`config.mk`:
```
export PLATFORM = asap7
export DESIGN_NAME = timer_compare_irq_flat
export DESIGN_NICKNAME = d
export VERILOG_FILES = /design/src/rtl/timer_compare_irq_pkg.sv /design/src/rtl/timer_compare_irq_if.sv /design/src/rtl/timer_compare_irq_match.sv /design/src/rtl/timer_compare_irq.sv /design/src/flat_wrapper.sv
export SDC_FILE = /design/constraint.sdc
export NUM_CORES = 1
export LEC_CHECK = 0
export ABC_AREA = 1
export BUFFER_PORTS_ARGS = -buffer_cell BUFx2_ASAP7_75t_R
export CAP_MARGIN = 40
export CORE_UTILIZATION = 35
export CORNER = WC
export DETAILED_ROUTE_END_ITERATION = 10
export GPL_TIMING_DRIVEN = 0
export PLACE_DENSITY = 0.58
export SETUP_SLACK_MARGIN = 30.0
export SLEW_MARGIN = 5
export SYNTH_ARGS = -nofsm -noshare
export SYNTH_HDL_FRONTEND = slang
export SYNTH_SLANG_ARGS = --single-unit
```
`constraint.sdc`:
```
# times in ps, capacitances in fF
create_clock -name clk -period 610 [get_ports clk]
set_input_delay 30.5 -clock clk [delete_from_list [all_inputs] [get_ports clk]]
set_output_delay 30.5 -clock clk [all_outputs]
set_load 2 [all_outputs]
```
`src/rtl/timer_compare_irq_pkg.sv`:
```
// Shared register map and bit positions for the compare/interrupt timer.
// Latency: n/a (constants only).
// Backpressure: n/a.
package timer_pkg;

    localparam logic [1:0] ADDR_CTRL    = 2'd0;
    localparam logic [1:0] ADDR_COMPARE = 2'd1;
    localparam logic [1:0] ADDR_PERIOD  = 2'd2;
    localparam logic [1:0] ADDR_STATUS  = 2'd3;

    localparam int CTRL_EN       = 0;
    localparam int CTRL_PERIODIC = 1;

    localparam int ST_PENDING = 0;
    localparam int ST_OVERRUN = 1;

endpackage

```
`src/rtl/timer_compare_irq_if.sv`:
```
// CPU-side register port plus interrupt request/acknowledge of the compare timer.
// Latency: reads return one cycle after rd_en; writes land on the wr_en edge.
// Backpressure: none; strobes are always accepted.
interface timer_compare_irq_if #(
    parameter int WIDTH = 32
);
    logic             wr_en;
    logic [1:0]       wr_addr;
    logic [WIDTH-1:0] wr_data;
    logic             rd_en;
    logic [1:0]       rd_addr;
    logic [WIDTH-1:0] rd_data;
    logic             rd_valid;
    logic             irq;
    logic             irq_ack;

    modport master (
        output wr_en, wr_addr, wr_data, rd_en, rd_addr, irq_ack,
        input  rd_data, rd_valid, irq
    );

    modport slave (
        input  wr_en, wr_addr, wr_data, rd_en, rd_addr, irq_ack,
        output rd_data, rd_valid, irq
    );
endinterface

```
`src/rtl/timer_compare_irq_match.sv`:
```
// Edge-qualified compare: hit when enabled, count equals compare, and count moved.
// Latency: hit is combinational from count_in; prev_count is one cycle behind.
// Backpressure: none.
module timer_match_detect #(
    parameter int WIDTH = 32
) (
    input  logic             clk,
    input  logic             reset,
    input  logic             i_en,
    input  logic [WIDTH-1:0] i_count,
    input  logic [WIDTH-1:0] i_compare,
    output logic             o_hit
);

    logic [WIDTH-1:0] r_prev_count;

    // Track the last sampled count regardless of EN so re-enabling on a
    // stalled counter does not count as movement.
    always_ff @(posedge clk) begin
        if (reset) begin
            r_prev_count <= '0;
        end else begin
            r_prev_count <= i_count;
        end
    end

    // A counter parked on COMPARE must fire only once, hence the change test.
    assign o_hit = i_en && (i_count == i_compare) && (i_count != r_prev_count);

endmodule

```
`src/rtl/timer_compare_irq.sv`:
```
// Compare timer: raises a level irq when the counter reaches COMPARE; one-shot or auto-reload.
// Latency: irq asserts the cycle after the hit edge; register reads return one cycle after rd_en.
// Backpressure: none; every write, read and acknowledge is taken on its strobe cycle.
module timer_compare_irq
    import timer_pkg::*;
#(
    parameter int WIDTH = 32
) (
    input  logic                clk,
    input  logic                reset,
    input  logic [WIDTH-1:0]    count_in,
    timer_compare_irq_if.slave  bus
);

    logic             r_en;
    logic             r_periodic;
    logic [WIDTH-1:0] r_compare;
    logic [WIDTH-1:0] r_period;
    logic             r_pending;
    logic             r_overrun;
    logic [WIDTH-1:0] r_rd_data;
    logic             r_rd_valid;

    logic             w_hit;
    logic             w_wr_ctrl;
    logic             w_wr_compare;
    logic             w_wr_period;
    logic             w_wr_status;
    logic             w_clr_pending;
    logic             w_clr_overrun;
    logic [WIDTH-1:0] w_rd_mux;

    timer_match_detect #(
        .WIDTH (WIDTH)
    ) u_match (
        .clk       (clk),
        .reset     (reset),
        .i_en      (r_en),
        .i_count   (count_in),
        .i_compare (r_compare),
        .o_hit     (w_hit)
    );

    assign w_wr_ctrl    = bus.wr_en && (bus.wr_addr == ADDR_CTRL);
    assign w_wr_compare = bus.wr_en && (bus.wr_addr == ADDR_COMPARE);
    assign w_wr_period  = bus.wr_en && (bus.wr_addr == ADDR_PERIOD);
    assign w_wr_status  = bus.wr_en && (bus.wr_addr == ADDR_STATUS);

    assign w_clr_pending = bus.irq_ack || (w_wr_status && bus.wr_data[ST_PENDING]);
    assign w_clr_overrun = w_wr_status && bus.wr_data[ST_OVERRUN];

    // Control bits: a CPU write beats the one-shot self-disable on the same edge.
    always_ff @(posedge clk) begin
        if (reset) begin
            r_en       <= 1'b0;
            r_periodic <= 1'b0;
        end else if (w_wr_ctrl) begin
            r_en       <= bus.wr_data[CTRL_EN];
            r_periodic <= bus.wr_data[CTRL_PERIODIC];
        end else if (w_hit && !r_periodic) begin
            r_en       <= 1'b0;
        end
    end

    // COMPARE: CPU write beats the periodic reload; reload wraps modulo 2^WIDTH.
    always_ff @(posedge clk) begin
        if (reset) begin
            r_compare <= '0;
        end else if (w_wr_compare) begin
            r_compare <= bus.wr_data;
        end else if (w_hit && r_periodic) begin
            r_compare <= r_compare + r_period;
        end
    end

    // PERIOD is only ever changed by the CPU.
    always_ff @(posedge clk) begin
        if (reset) begin
            r_period <= '0;
        end else if (w_wr_period) begin
            r_period <= bus.wr_data;
        end
    end

    // Status flags: a hit always beats an acknowledge or write-1-to-clear.
    always_ff @(posedge clk) begin
        if (reset) begin
            r_pending <= 1'b0;
            r_overrun <= 1'b0;
        end else begin
            if (w_hit) begin
                r_pending <= 1'b1;
            end else if (w_clr_pending) begin
                r_pending <= 1'b0;
            end

            if (w_hit && r_pending) begin
                r_overrun <= 1'b1;
            end else if (w_clr_overrun) begin
                r_overrun <= 1'b0;
            end
        end
    end

    // Read mux over pre-edge register contents; unused bits read zero.
    always_comb begin
        w_rd_mux = '0;
        case (bus.rd_addr)
            ADDR_CTRL: begin
                w_rd_mux[CTRL_EN]       = r_en;
                w_rd_mux[CTRL_PERIODIC] = r_periodic;
            end
            ADDR_COMPARE: w_rd_mux = r_compare;
            ADDR_PERIOD:  w_rd_mux = r_period;
            ADDR_STATUS: begin
                w_rd_mux[ST_PENDING] = r_pending;
                w_rd_mux[ST_OVERRUN] = r_overrun;
            end
            default: w_rd_mux = '0;
        endcase
    end

    // Registered read port: data holds between reads, valid pulses once.
    always_ff @(posedge clk) begin
        if (reset) begin
            r_rd_data  <= '0;
            r_rd_valid <= 1'b0;
        end else begin
            r_rd_valid <= bus.rd_en;
            if (bus.rd_en) begin
                r_rd_data <= w_rd_mux;
            end
        end
    end

    assign bus.rd_data  = r_rd_data;
    assign bus.rd_valid = r_rd_valid;
    // PENDING is a register, so the interrupt is already registered and
    // survives the one-shot EN clear.
    assign bus.irq      = r_pending;

endmodule

```
`src/flat_wrapper.sv`:
```
// flat-port wrapper written by rule: the top's interface ports become plain ports
module timer_compare_irq_flat import timer_pkg::*;
#(
    parameter int WIDTH = 32
)
  (clk, reset, count_in, bus_wr_en, bus_wr_addr, bus_wr_data, bus_rd_en, bus_rd_addr, bus_irq_ack, bus_rd_data, bus_rd_valid, bus_irq);
  timer_compare_irq_if #(.WIDTH(WIDTH)) bus_i ();
  input  logic clk;
  input  logic reset;
  input  logic [WIDTH-1:0] count_in;
  input wire logic [$bits(bus_i.wr_en)-1:0] bus_wr_en;
  input wire logic [$bits(bus_i.wr_addr)-1:0] bus_wr_addr;
  input wire logic [$bits(bus_i.wr_data)-1:0] bus_wr_data;
  input wire logic [$bits(bus_i.rd_en)-1:0] bus_rd_en;
  input wire logic [$bits(bus_i.rd_addr)-1:0] bus_rd_addr;
  input wire logic [$bits(bus_i.irq_ack)-1:0] bus_irq_ack;
  output wire logic [$bits(bus_i.rd_data)-1:0] bus_rd_data;
  output wire logic [$bits(bus_i.rd_valid)-1:0] bus_rd_valid;
  output wire logic [$bits(bus_i.irq)-1:0] bus_irq;
  assign bus_i.wr_en = bus_wr_en;
  assign bus_i.wr_addr = bus_wr_addr;
  assign bus_i.wr_data = bus_wr_data;
  assign bus_i.rd_en = bus_rd_en;
  assign bus_i.rd_addr = bus_rd_addr;
  assign bus_i.irq_ack = bus_irq_ack;
  assign bus_rd_data = bus_i.rd_data;
  assign bus_rd_valid = bus_i.rd_valid;
  assign bus_irq = bus_i.irq;
  timer_compare_irq #(.WIDTH(WIDTH)) u_core (.clk(clk), .reset(reset), .count_in(count_in), .bus(bus_i));
endmodule
```
* Word-level counts from Yosys, hierarchy flattened
Index checks and enable logic that the tools add are counted.
** Operators by class
- $add $sub $neg :: 1
- Equal/unequal tests :: 8
- Mux-type cells :: 10
- Reduce and logical (&&, ||, !) cells :: 19
** Operators with widths (count)
- two-way mux 32 bit :: 2
- case mux 30 bit (2 select lines) :: 1
- adder 32 bit :: 1
- == test 32 bit :: 1
- inequality test 32 bit :: 1
- logical AND 1 bit :: 11
- == test 2 bit, second input constant :: 4
- case mux 2 bit (4 select lines) :: 1
- nonzero test 2 bit :: 4
- two-way mux 1 bit :: 6
- == test 2 x 1 -> 1 bit, second input constant :: 2
- zero test 2 bit :: 2
- zero test 1 bit :: 1
- logical OR 1 bit :: 1
** Storage, ports and cells
- Bits in registers :: 133
- Word-level logic and storage cells :: 47

* Depth between registers and ports, before layout
Gate-level depths: netlist (run 1).
- Word-level depth :: 6
- Mapped depth :: 14

* Modules after synthesis
Synthesis (run 1) repeated with hierarchy kept, for this count alone.
** Unflattened totals
- Cell total of the unflattened synthesis :: 1325
- Area total of the unflattened synthesis :: 154.315 um2
** Modules (own cells, without submodules)
- timer_compare_irq :: times used 1, cells each 1064, area an instance 123.070 um2
- timer_match_detect :: times used 1, cells each 261, area an instance 31.245 um2

* Worst setup path after synthesis (run 1)
OpenSTA, ideal clock, no wires.
- Kind :: reg2reg
- Start point :: register u_core.r_compare[0]
- End point :: register u_core.r_compare[12]
- Setup time :: 29.9 ps
- Data arrival time :: 475.7 ps
- Data required time :: 580.1 ps
- Setup slack :: 104.5 ps
- Stages on the path, launching flop included :: 12
- Cells stage by stage :: DFFHQNx1 -> NOR2x1 -> FAx1 -> NOR2x1 -> NAND2x1 -> NAND2x1 -> AOI21x1 -> OAI21x1 -> XOR2x2 -> OAI21x1 -> NAND2x1 -> AOI21x1
** Between the ends
- Word-level cells in the longest chain between the ends :: 5
** RTL lines
- start, declared :: line timer_compare_irq.sv:17 : logic [WIDTH-1:0] r_compare;
- start signal, assigned :: line timer_compare_irq.sv:70 : r_compare <= bus.wr_data;
- start signal, assigned :: line timer_compare_irq.sv:72 : r_compare <= r_compare + r_period;
- branches (longest 5 deep; another with adder 32 bit)
Several ways; the timed one is not identified. The select of a mux whose other input is x is not followed.
A chain may end at the register's enable or synchronous reset.

* Final worst setup path (run 1)
- Start point :: register u_core.r_compare[28]
- End point :: register u_core.r_compare[19]
** Between the ends
- Word-level cells in the longest chain between the ends :: 5
** RTL lines
- == test 32 bit :: line timer_compare_irq_match.sv:28 : assign o_hit = i_en && (i_count == i_compare) && (i_count != r_prev_count);
- logical AND 1 bit (2 in a row) :: line timer_compare_irq_match.sv:28
- logical AND 1 bit :: line timer_compare_irq.sv:71 : end else if (w_hit && r_periodic) begin
- nonzero test 2 bit (no source line)
Every way passes these cells.

==> results.yml, run 1 <==
worst_setup_path:
  start_kind: "flip-flop"
  cp_data_required_time_ps: 699
  crit_path_max_fanout: 10
  arrival_ps: 658
  crit_type: "flip-flop to flip-flop"
  worstSetupEndpointType: "flip-flop"
clocking:
  cts-root-buf: "BUFx8"
  cts_tree: "built"
  clock_sinks: 133
  clk_path_buf_depth: 2
  cts_made_buffers: 17
  insertion_delay_ps: 127
  clk_pin_slew_ps: 20
  h-tree-depth: 4
sta:
  period_share_pct: 93.17
  relSlewSlack_pct: 60.24
  rsz0062_at_grt: "true"
  max_clock_freq_mhz: 1759
  drv_slew: 0
  finalSetupTns_ps: 0
  finalHoldViolations: 0
  worstMarginPinSlew_ps: 127.2
  fin_skew_ps: 20.78
  setup_viol: 0
  finalCriticalPeriod_ps: 568.4
detailed_routing:
  vias_per_cell: 7.156
  wire_per_inst_um: 2.684
  wirelength_um: 5091
  vias: 13570
  m3_wirelength_um: 2656
  wl_m2_um: 1961
  dr.max_layer_used: "M5"
  ant_nets: 0
  drc: 0
  drtIter0Drc: 182
  drt_first_pass_iters: 4
  wl_m4_um: 360
floorplan:
  coreArea_um2: 479.5
  io_pins: 107
  initial_core_util_pct: 35.30
  die_h_um: 23.99
  core.rowCount: 81
  die-area_um2: 575.5
  die_w_um: 23.99
layout:
  fin_util_pct: 41.49
  antenna_cells: 0
  syn_to_final_growth_pct: 17.54
  stdcell_area_um2: 198.9
  drive_gt1_share_pct: 38.62
  fin_nets: 1796
global_routing:
  grt_use_total_pct: 10.59
  grt_pass1_wl_um: 7292
  grt_max_degree: 17
  grt_pass1_vias: 12270
  grt.overflow.total: 0
synth:
  synth_fa_ha_area_share_pct: 1.826
  synth.top_cell.area_share_pct: 22.92
  synth_compound_area_share_pct: 25.09
  syn_avg_cell_area_um2: 0.1146
  ys_warn_count: 1
  synth_cell_types: 32
  synthCells: 1477
  syn_nets: 1551
  ys_seq_elements: 133
  syn_area_um2: 169.2
  synth-xor-area-share_pct: 11.30
  yosysSeqAreaShare_pct: 22.92
  yosys.area_share.simple_pct: 28.94
  synth_top_cells_by_area: "DFFHQNx1 (23%), NAND2x1 (8.8%), NOR2x1 (8.5%)"
  synth_comb_area_leader: "simple AND/OR/NAND/NOR gates"
  synth_top_area_cell: "DFFHQNx1"
job:
  drv_cap: 0
place:
  io_buffers: 104
  gp_congestion: 0.6337
  dpl.hpwl_um: 4219
  placed_area_um2: 181.6
worst_hold_path:
  min_path_type: "primary input to flip-flop"
power_and_ir_drop:
  total_leakage_power_uw: 2.498
  vdd_drop_max_mv: 4.652
  power_uw: 683.7
  powerDensity_nw_per_um2: 3437
run_status:
  outcome: "completed"
[worst paths after layout]
path / start / slack (ps) / cells after the start / endpoint
setup reg to reg: u_core.r_compare[28] / 42 / 13 / u_core.r_compare[19]
setup / recovery: u_core.r_compare[28] / 42 / 13 / u_core.r_compare[19]
hold / removal: reset / 4 / 4 / u_core.bus.rd_data[1]
hold reg to reg: u_core.bus.rd_data[1] / 99 / 2 / u_core.bus.rd_data[1]
[metal layers]
layer | up-vias | global-route usage [%]
M7 | - | 0
M6 | 0 | 0
M5 | 0 | 2.286
M4 | 101 | 2.728
M3 | 641 | 23.40
M2 | 7582 | 22.66
M1 | 5250 | -
[flip-flops by register name, indices dropped and copies added, names as in the netlist]
register	flops
u_core.bus.irq	1
u_core.bus.rd_data	32
u_core.bus.rd_valid	1
u_core.r_compare	32
u_core.r_en	1
u_core.r_overrun	1
u_core.r_period	32
u_core.r_periodic	1
u_core.u_match.r_prev_count	32
[critical path, stage by stage, from the launching register on]
cell	delay, ps
DFFHQNx2	112
INVx2	40
NAND2x1	52
OAI21x1	30
NOR2x1	22
NAND2x1	18
NOR2x1	22
NAND3x1	25
NOR2x1	23
NAND2x1	18
OAI21x1	59
BUFx6f	62
OAI21x1	28
AOI21x1	20
[cell families (layout without fill, tap and decap cells)]
| family | count (synthesis) | in the layout |
|---|---|---|
| adder cells (fa/ha/maj) | 23 | 23 |
| flip-flops | 133 | 133 |
| buffers and inverters | 304 | 562 |
| AO/OA/AOI/OAI | 369 | 369 |
| AND/OR/NAND/NOR | 529 | 529 |
| XOR/XNOR | 119 | 119 |
[synthesized netlist by cell type]
master,instances
AND2x2,51
AND3x1,51
OA22x2,4
XNOR2x2,45
AND4x1,10
OR4x1,6
AOI22x1,9
DFFHQNx1,133
INVx1,202
INVx2,5
XOR2x2,71
FAx1,1
OR3x1,40
NAND3x1,23
NOR2x1,165
AOI221x1,1
AOI211x1,3
OA211x2,38
OA21x2,67
BUFx3,12
AO22x1,29
NAND2x1,171
OAI21x1,78
AO21x1,23
AOI21x1,117
MAJx2,22
NAND2x2,5
BUFx2,79
XOR2x1,3
NOR3x1,6
BUFx6f,6
NOR2x2,1
[stage by stage]
| step | hold slack (ps) | worst slack, ps | std cells |
|---|---|---|---|
| 2_1_floorplan | 40.14 | 104.5 | 1477 |
| 4_1_cts | 0.5150 | 31.47 | 1891 |
| 5_1_grt | 0.3929 | 25.13 | 1897 |
| 3_5_place_dp | 73.70 | 33.61 | 1743 |
| 3_3_place_gp | 74.22 | 36.06 | 1743 |
| 6_report | 3.804 | 41.64 | 1897 |
[timing repair]
action,CTS,global route
resized for setup,0,6
hold buffers,115,1
endpoints found under the hold margin,67,1
setup buffers,1,5
cloned,0,0
pin swaps,1,2
setup endpoints to repair,4,32
[area by class of cell]
class | instances | area (um2)
multi-input combinational | 1040 | 113.7
buffer | 97 | 7.684
clock buffer | 27 | 7.888
tap | 162 | 4.724
sequential | 133 | 38.81
clock inverter | 5 | 0.4520
timing repair buffer | 226 | 16.49
inverter | 207 | 9.171
fill | 2543 | 280.5
[cell usage in the layout, fill, tap and decap left out, types with 4 or more instances in the layout]
| master | count |
|---|---|
| BUFx2 | 305 |
| BUFx24 | 4 |
| NOR3x1 | 6 |
| OA211x2 | 38 |
| MAJx2 | 22 |
| AOI21x1 | 117 |
| DFFHQNx1 | 131 |
| BUFx3 | 13 |
| XNOR2x2 | 45 |
| BUFx6f | 6 |
| AND2x2 | 51 |
| NAND3x1 | 23 |
| BUFx16f | 16 |
| AND3x1 | 51 |
| INVx1 | 199 |
| OA21x2 | 67 |
| INVx2 | 8 |
| NOR2x1 | 164 |
| OR3x1 | 40 |
| OR4x1 | 6 |
| AOI22x1 | 9 |
| AND4x1 | 10 |
| OA22x2 | 4 |
| NAND2x2 | 5 |
| OAI21x1 | 78 |
| AO22x1 | 29 |
| XOR2x2 | 71 |
| AO21x1 | 23 |
| NAND2x1 | 171 |
[power breakdown]
part	switching, uW	total (uW)	internal [uW]
registers	7.69	222	214
logic	71.7	138	64.5
clock network	102	324	222
No activity file was read; power rests on OpenSTA's default activity.
==> inputs of run 2 (changes only) <==
PLACE_DENSITY = 0.64   (was 0.58)
==> run 2 against run 1 <==
  * Die area unchanged
  * Total power down 3.6%
  * Combinational power about the same
  * Clock skew down 1.8 ps
  * Sequential power about the same
  * Design area down 0.41%
  * Worst setup slack better by 4.4 ps
  * Largest cell class unchanged
  * Clock-buffer cell count down 3
==> results.yml, run 2 (synthesized netlist as in run 1, its figures left out) <==
clocking:
  cts_made_buffers: 17
  cts-root-buf: "BUFx8"
  h-tree-depth: 4
  cts_tree: "built"
  clk_path_buf_depth: 2
  insertion_delay_ps: 125
  clock_sinks: 133
  clk_pin_slew_ps: 20
global_routing:
  grt_pass1_vias: 12610
  grt_use_total_pct: 10.34
  grt_pass1_wl_um: 7252
  grt.overflow.total: 0
  grt_max_degree: 17
worst_setup_path:
  cp_data_required_time_ps: 694
  worst-r2r-setup-slack_ps: 46
  start_kind: "flip-flop"
  arrival_ps: 648
  r2r-start: "u_core.r_compare[4]"
  rr_worst_depth: 10
  crit_path_max_fanout: 10
  reg2reg_to: "u_core.r_compare[16]"
  crit_type: "flip-flop to flip-flop"
  crit_start: "u_core.r_compare[4]"
  worstSetupEndpointType: "flip-flop"
detailed_routing:
  drt_first_pass_iters: 6
  vias: 13800
  ant_nets: 0
  drtIter0Drc: 303
  wire_per_inst_um: 2.621
  drc: 0
  wirelength_um: 4970
  vias_per_cell: 7.280
floorplan:
  die-area_um2: 575.5
  core.rowCount: 81
  initial_core_util_pct: 35.30
  die_w_um: 23.99
  die_h_um: 23.99
  coreArea_um2: 479.5
  io_pins: 107
layout:
  drive_gt1_share_pct: 38.47
  final_common_cell: "BUFx2"
  antenna_cells: 0
  fin_nets: 1795
  stdcell_area_um2: 198.1
  layout_common_cells: "BUFx2 (303), INVx1 (199), NAND2x1 (171)"
  syn_to_final_growth_pct: 17.06
worst_hold_path:
  min_path_type: "primary input to flip-flop"
  hold_path_end: "u_core.r_compare[12]"
  min-delay-start: "bus_wr_data[12]"
  hold_depth: 6
sta:
  max_clock_freq_mhz: 1773
  worstMarginPinSlew_ps: 182.6
  finalHoldViolations: 0
  rsz0062_at_grt: "false"
  fin_ws_ps: 46.09
  drv_slew: 0
  fin_skew_ps: 19.03
  relSlewSlack_pct: 42.92
  finalCriticalPeriod_ps: 563.9
  setup_viol: 0
  period_share_pct: 92.44
  finalSetupTns_ps: 0
run_status:
  outcome: "completed"
place:
  place_ws_ps: 37.55
  io_buffers: 104
  placed_area_um2: 181.6
  dpl.hpwl_um: 4099
  gp_congestion: 0.6864
job:
  drv_cap: 0
power_and_ir_drop:
  total_leakage_power_uw: 2.479
  powerDensity_nw_per_um2: 3326
  vdd_drop_max_mv: 2.805
==> run 2: cell count changes in the layout (fill, tap and decap cells not counted), sizes merged <==
cell,before,now
INV,212,215
BUF,350,346
==> run 2: timing repair <==
action / in CTS / in global routing
setup buffers: 1 / 4
gates cloned: 0 / 0
gates resized for setup: 0 / 4
setup endpoints to repair: 2 / 32
hold endpoints to repair: 60 / 8
hold buffers: 108 / 8
pin swaps: 1 / 2
==> run 2: worst max-delay path by stage <==
stage / to / depth (start not counted)
2_1_floorplan: u_core.r_compare[12] / 11
3_3_place_gp: u_core.r_compare[28] / 12
3_5_place_dp: u_core.r_compare[12] / 11
4_1_cts: u_core.r_compare[18] / 13
5_1_grt: u_core.r_compare[23] / 12
6_report: u_core.r_compare[16] / 10
==> run 2: routing by layer <==
layer,routed length [um],up-vias,global-route usage (%)
M4,468,139,2.901
M1,-,5248,-
M6,3,4,0.06366
M5,207,4,3.370
M7,8,-,0.1060
M2,1820,7572,22.38
M3,2461,836,21.51
==> run 2: cell type report <==
| cell class | instances | area, um2 |
|---|---|---|
| plain buffers | 97 | 7.684 |
| clock buffers | 24 | 7.028 |
| clock inverters | 8 | 0.6415 |
| fillers | 2403 | 281.4 |
| inverters | 207 | 9.171 |
| multi-input cells | 1040 | 113.7 |
| flip-flops and latches | 133 | 38.80 |
| well taps | 162 | 4.724 |
| repair buffers | 225 | 16.42 |
==> run 2: worst max-delay path, cell delays in order (launching register included) <==
cell and delay [ps]:
DFFHQNx1 123, INVx2 58, NAND2x1 36, NAND3x1 40, NOR3x1 29, NAND3x1 42, NOR3x1 28, AOI21x1 64
BUFx6f 60, NAND2x1 21, AOI21x1 18
==> run 2: power by group <==
part | total [uW] | internal, uW | switching [uW]
combinational | 138 | 64.6 | 71.1
sequential | 222 | 214 | 7.74
clock | 299 | 199 | 101
==> run 2: metrics by stage <==
stage          power (uW)  hold WS [ps]  instances  util (%)
2_1_floorplan       324.3         40.14       1477         -
3_3_place_gp        353.1         73.43       1743     37.86
3_5_place_dp        354.1         74.66       1743     37.86
4_1_cts             658.7        0.4960       1884     41.12
5_1_grt             674.4         4.296       1896     41.32
6_report            659.0         4.422       1896     41.32
==> inputs of run 3 (changes only) <==
ABC_AREA = 0   (was 1)
PLACE_DENSITY = 0.65   (was 0.64)
RECOVER_POWER = 100   (was unset)
==> run 3 against run 2 <==
  * The run now ends with negative setup slack unresolved
  * Register-to-register slack worse by 52 ps
  * Critical path depth up 1
  * Clock power down 4%
  * Die area down 18%
  * Hold slack better by 2.0 ps
  * First-iteration DRC count down 32%
  * Design area down 15%
  * Non-clock buffer count up 99
  * Area after synthesis down 20%
==> results.yml, run 3 <==
run_status:
  outcome: "finished with violations"
  violations: "negative setup slack"
place:
  io_buffers: 103
  place_ws_ps: -40.15
  gp_congestion: 0.6106
  dp_cells: 1304
  dpl.hpwl_um: 2845
synth:
  synth_top_area_cell: "DFFHQNx1"
  ys.flop_type: "DFFHQNx1"
  ys_warn_count: 1
  yosysMostFrequentCell: "DFFHQNx1"
  syn_nets: 1131
  yosysSeqAreaShare_pct: 28.48
  synth_top_cells_by_area: "DFFHQNx1 (28%), OA21x2 (8.0%), BUFx2 (5.7%)"
  synth_cell_types: 45
  synthCells: 1057
  ys_top_cells_by_count: "DFFHQNx1 (133), BUFx2 (107), OA21x2 (107)"
  async_flop_share_pct: 0
  syn_area_um2: 136.2
  synth.top_cell.area_share_pct: 28.48
  syn_avg_cell_area_um2: 0.1288
  ys_seq_elements: 133
global_routing:
  grt_use_total_pct: 9.596
  grt_max_degree: 17
  grt.overflow.total: 0
  grt_pass1_wl_um: 5624
  grt_pass1_vias: 10200
worst_setup_path:
  crit_chain: "BUFx6f -> XNOR2x2 -> OR4x1 -> OR5x1 -> OR3x1 -> OR4x1 -> BUFx6f -> NOR2x2 -> BUFx6f -> AND2x4 -> AO22x2"
  critical-path-top-delay-family: "simple AND/OR/NAND/NOR gates"
  worst-r2r-setup-slack_ps: -5
  crit_path_max_fanout: 5
  start_kind: "flip-flop"
  arrival_ps: 719
  cp_data_required_time_ps: 714
  crit_type: "flip-flop to flip-flop"
  critPathMostFrequentCell: "BUFx6f"
  worstSetupEndpointType: "flip-flop"
  max_stage_delay_ps: 97
  cp_slowest_cell: "DFFHQNx1"
  crit_buf_inv: 3
sta:
  fin_skew_ps: 8.432
  finalCriticalPeriod_ps: 615.5
  fin_ws_ps: -5.477
  period_share_pct: 100.9
  drv_slew: 0
  max_clock_freq_mhz: 1625
  finalSetupTns_ps: -15.09
  finalHoldViolations: 0
  worstMarginPinSlew_ps: 114.8
  relSlewSlack_pct: 64.13
  rsz0062_at_grt: "true"
  setup_viol: 3
floorplan:
  die_w_um: 21.73
  io_pins: 107
  initial_core_util_pct: 35.64
  core.rowCount: 72
  coreArea_um2: 382.1
  die_h_um: 21.73
  die-area_um2: 472.0
layout:
  fin_util_pct: 44.31
  antenna_cells: 0
  fill_cells: 1916
  final_common_cell: "BUFx2"
  instances_no_fill: 1520
  register_area_um2: 38.78
  drive_gt1_share_pct: 62.28
  multi_input_area_um2: 83.12
  layout_common_cells: "BUFx2 (385), DFFHQNx1 (133), OA21x2 (107)"
  fin_nets: 1437
  syn_to_final_growth_pct: 24.31
power_and_ir_drop:
  vdd_drop_max_mv: 1.650
  powerDensity_nw_per_um2: 3751
  power_uw: 635.1
  total_leakage_power_uw: 2.308
clocking:
  cts-root-buf: "BUFx4"
  h-tree-depth: 4
  clk_path_buf_depth: 2
  insertion_delay_ps: 129
  cts_made_buffers: 17
  clk_pin_slew_ps: 23
  cts_tree: "built"
  clock_sinks: 133
detailed_routing:
  wirelength_um: 3791
  drt_first_pass_iters: 4
  vias_per_cell: 7.355
  drc: 0
  wire_per_inst_um: 2.494
  vias: 11180
  ant_nets: 0
  drtIter0Drc: 205
worst_hold_path:
  min_path_type: "primary input to flip-flop"
job:
  drv_cap: 0
-- run 3: final timing paths --
| path | from | to | cells after the start |
|---|---|---|---|
| setup / recovery | u_core.r_compare[1] | u_core.r_compare[25] | 11 |
| hold reg to reg | u_core.bus.irq | u_core.r_overrun | 2 |
| hold / removal | count_in[25] | u_core.u_match.r_prev_count[25] | 4 |
| setup reg to reg | u_core.r_compare[1] | u_core.r_compare[25] | 11 |
-- run 3: repair_timing --
item	4_1_cts	5_1_grt
resized for setup	14	6
setup endpoints to repair	26	32
hold buffers	158	7
pin swaps	17	22
setup buffers	12	4
endpoints found under the hold margin	101	7
cloned	2	1
-- run 3: routing by layer --
layer  vias up  wire length [um]  global-route usage [%]
M1        4240                 -                       -
M3         699              1843                   19.84
M7           -                 0                       0
M2        6134              1469                   21.64
M4         105               358                   2.550
M5           2               119                   2.412
M6           0                 0                       0
-- run 3: through the flow --
stage / hold WS [ps] / area [um2]
after floorplan: 40.65 / 136.3
after global routing: 0.2841 / 169.3
after CTS: 0.1656 / 168.4
after global placement: 73.00 / 148.0
final: 6.471 / 169.3
after detailed placement: 73.44 / 148.0
-- run 3: logic make-up after synthesis --
family / synth area share, %
DFF: 28.48
buffers and inverters: 10.53
AOI/OAI and AO/OA: 26.69
xor gates and xnor gates: 12.39
adders and majority gates: 2.848
and+or+nand+nor: 19.07
-- run 3: cell type report --
class	count	area share [%]
repair buffers	287	12.56
multi-input cells	713	49.10
inverters	77	1.998
plain buffers	134	6.614
clock inverters	2	0.1120
flip-flops and latches	133	22.91
well taps	144	2.480
clock buffers	30	4.228
-- run 3: where the power goes --
part | switching [uW] | internal, uW | total (uW) | leakage (uW)
clock | 89.0 | 197 | 286 | 0.155
sequential | 5.11 | 214 | 220 | 0.361
combinational | 59.9 | 67.4 | 129 | 1.79
total | 154 | 479 | 635 | 2.31
-- run 3: worst min-delay path: cells and delay by family --
| kind | cells | cell delay, ps |
|---|---|---|
| buffers and inverters | 3 | 94 |
| and+or+nand+nor | 1 | 28 |
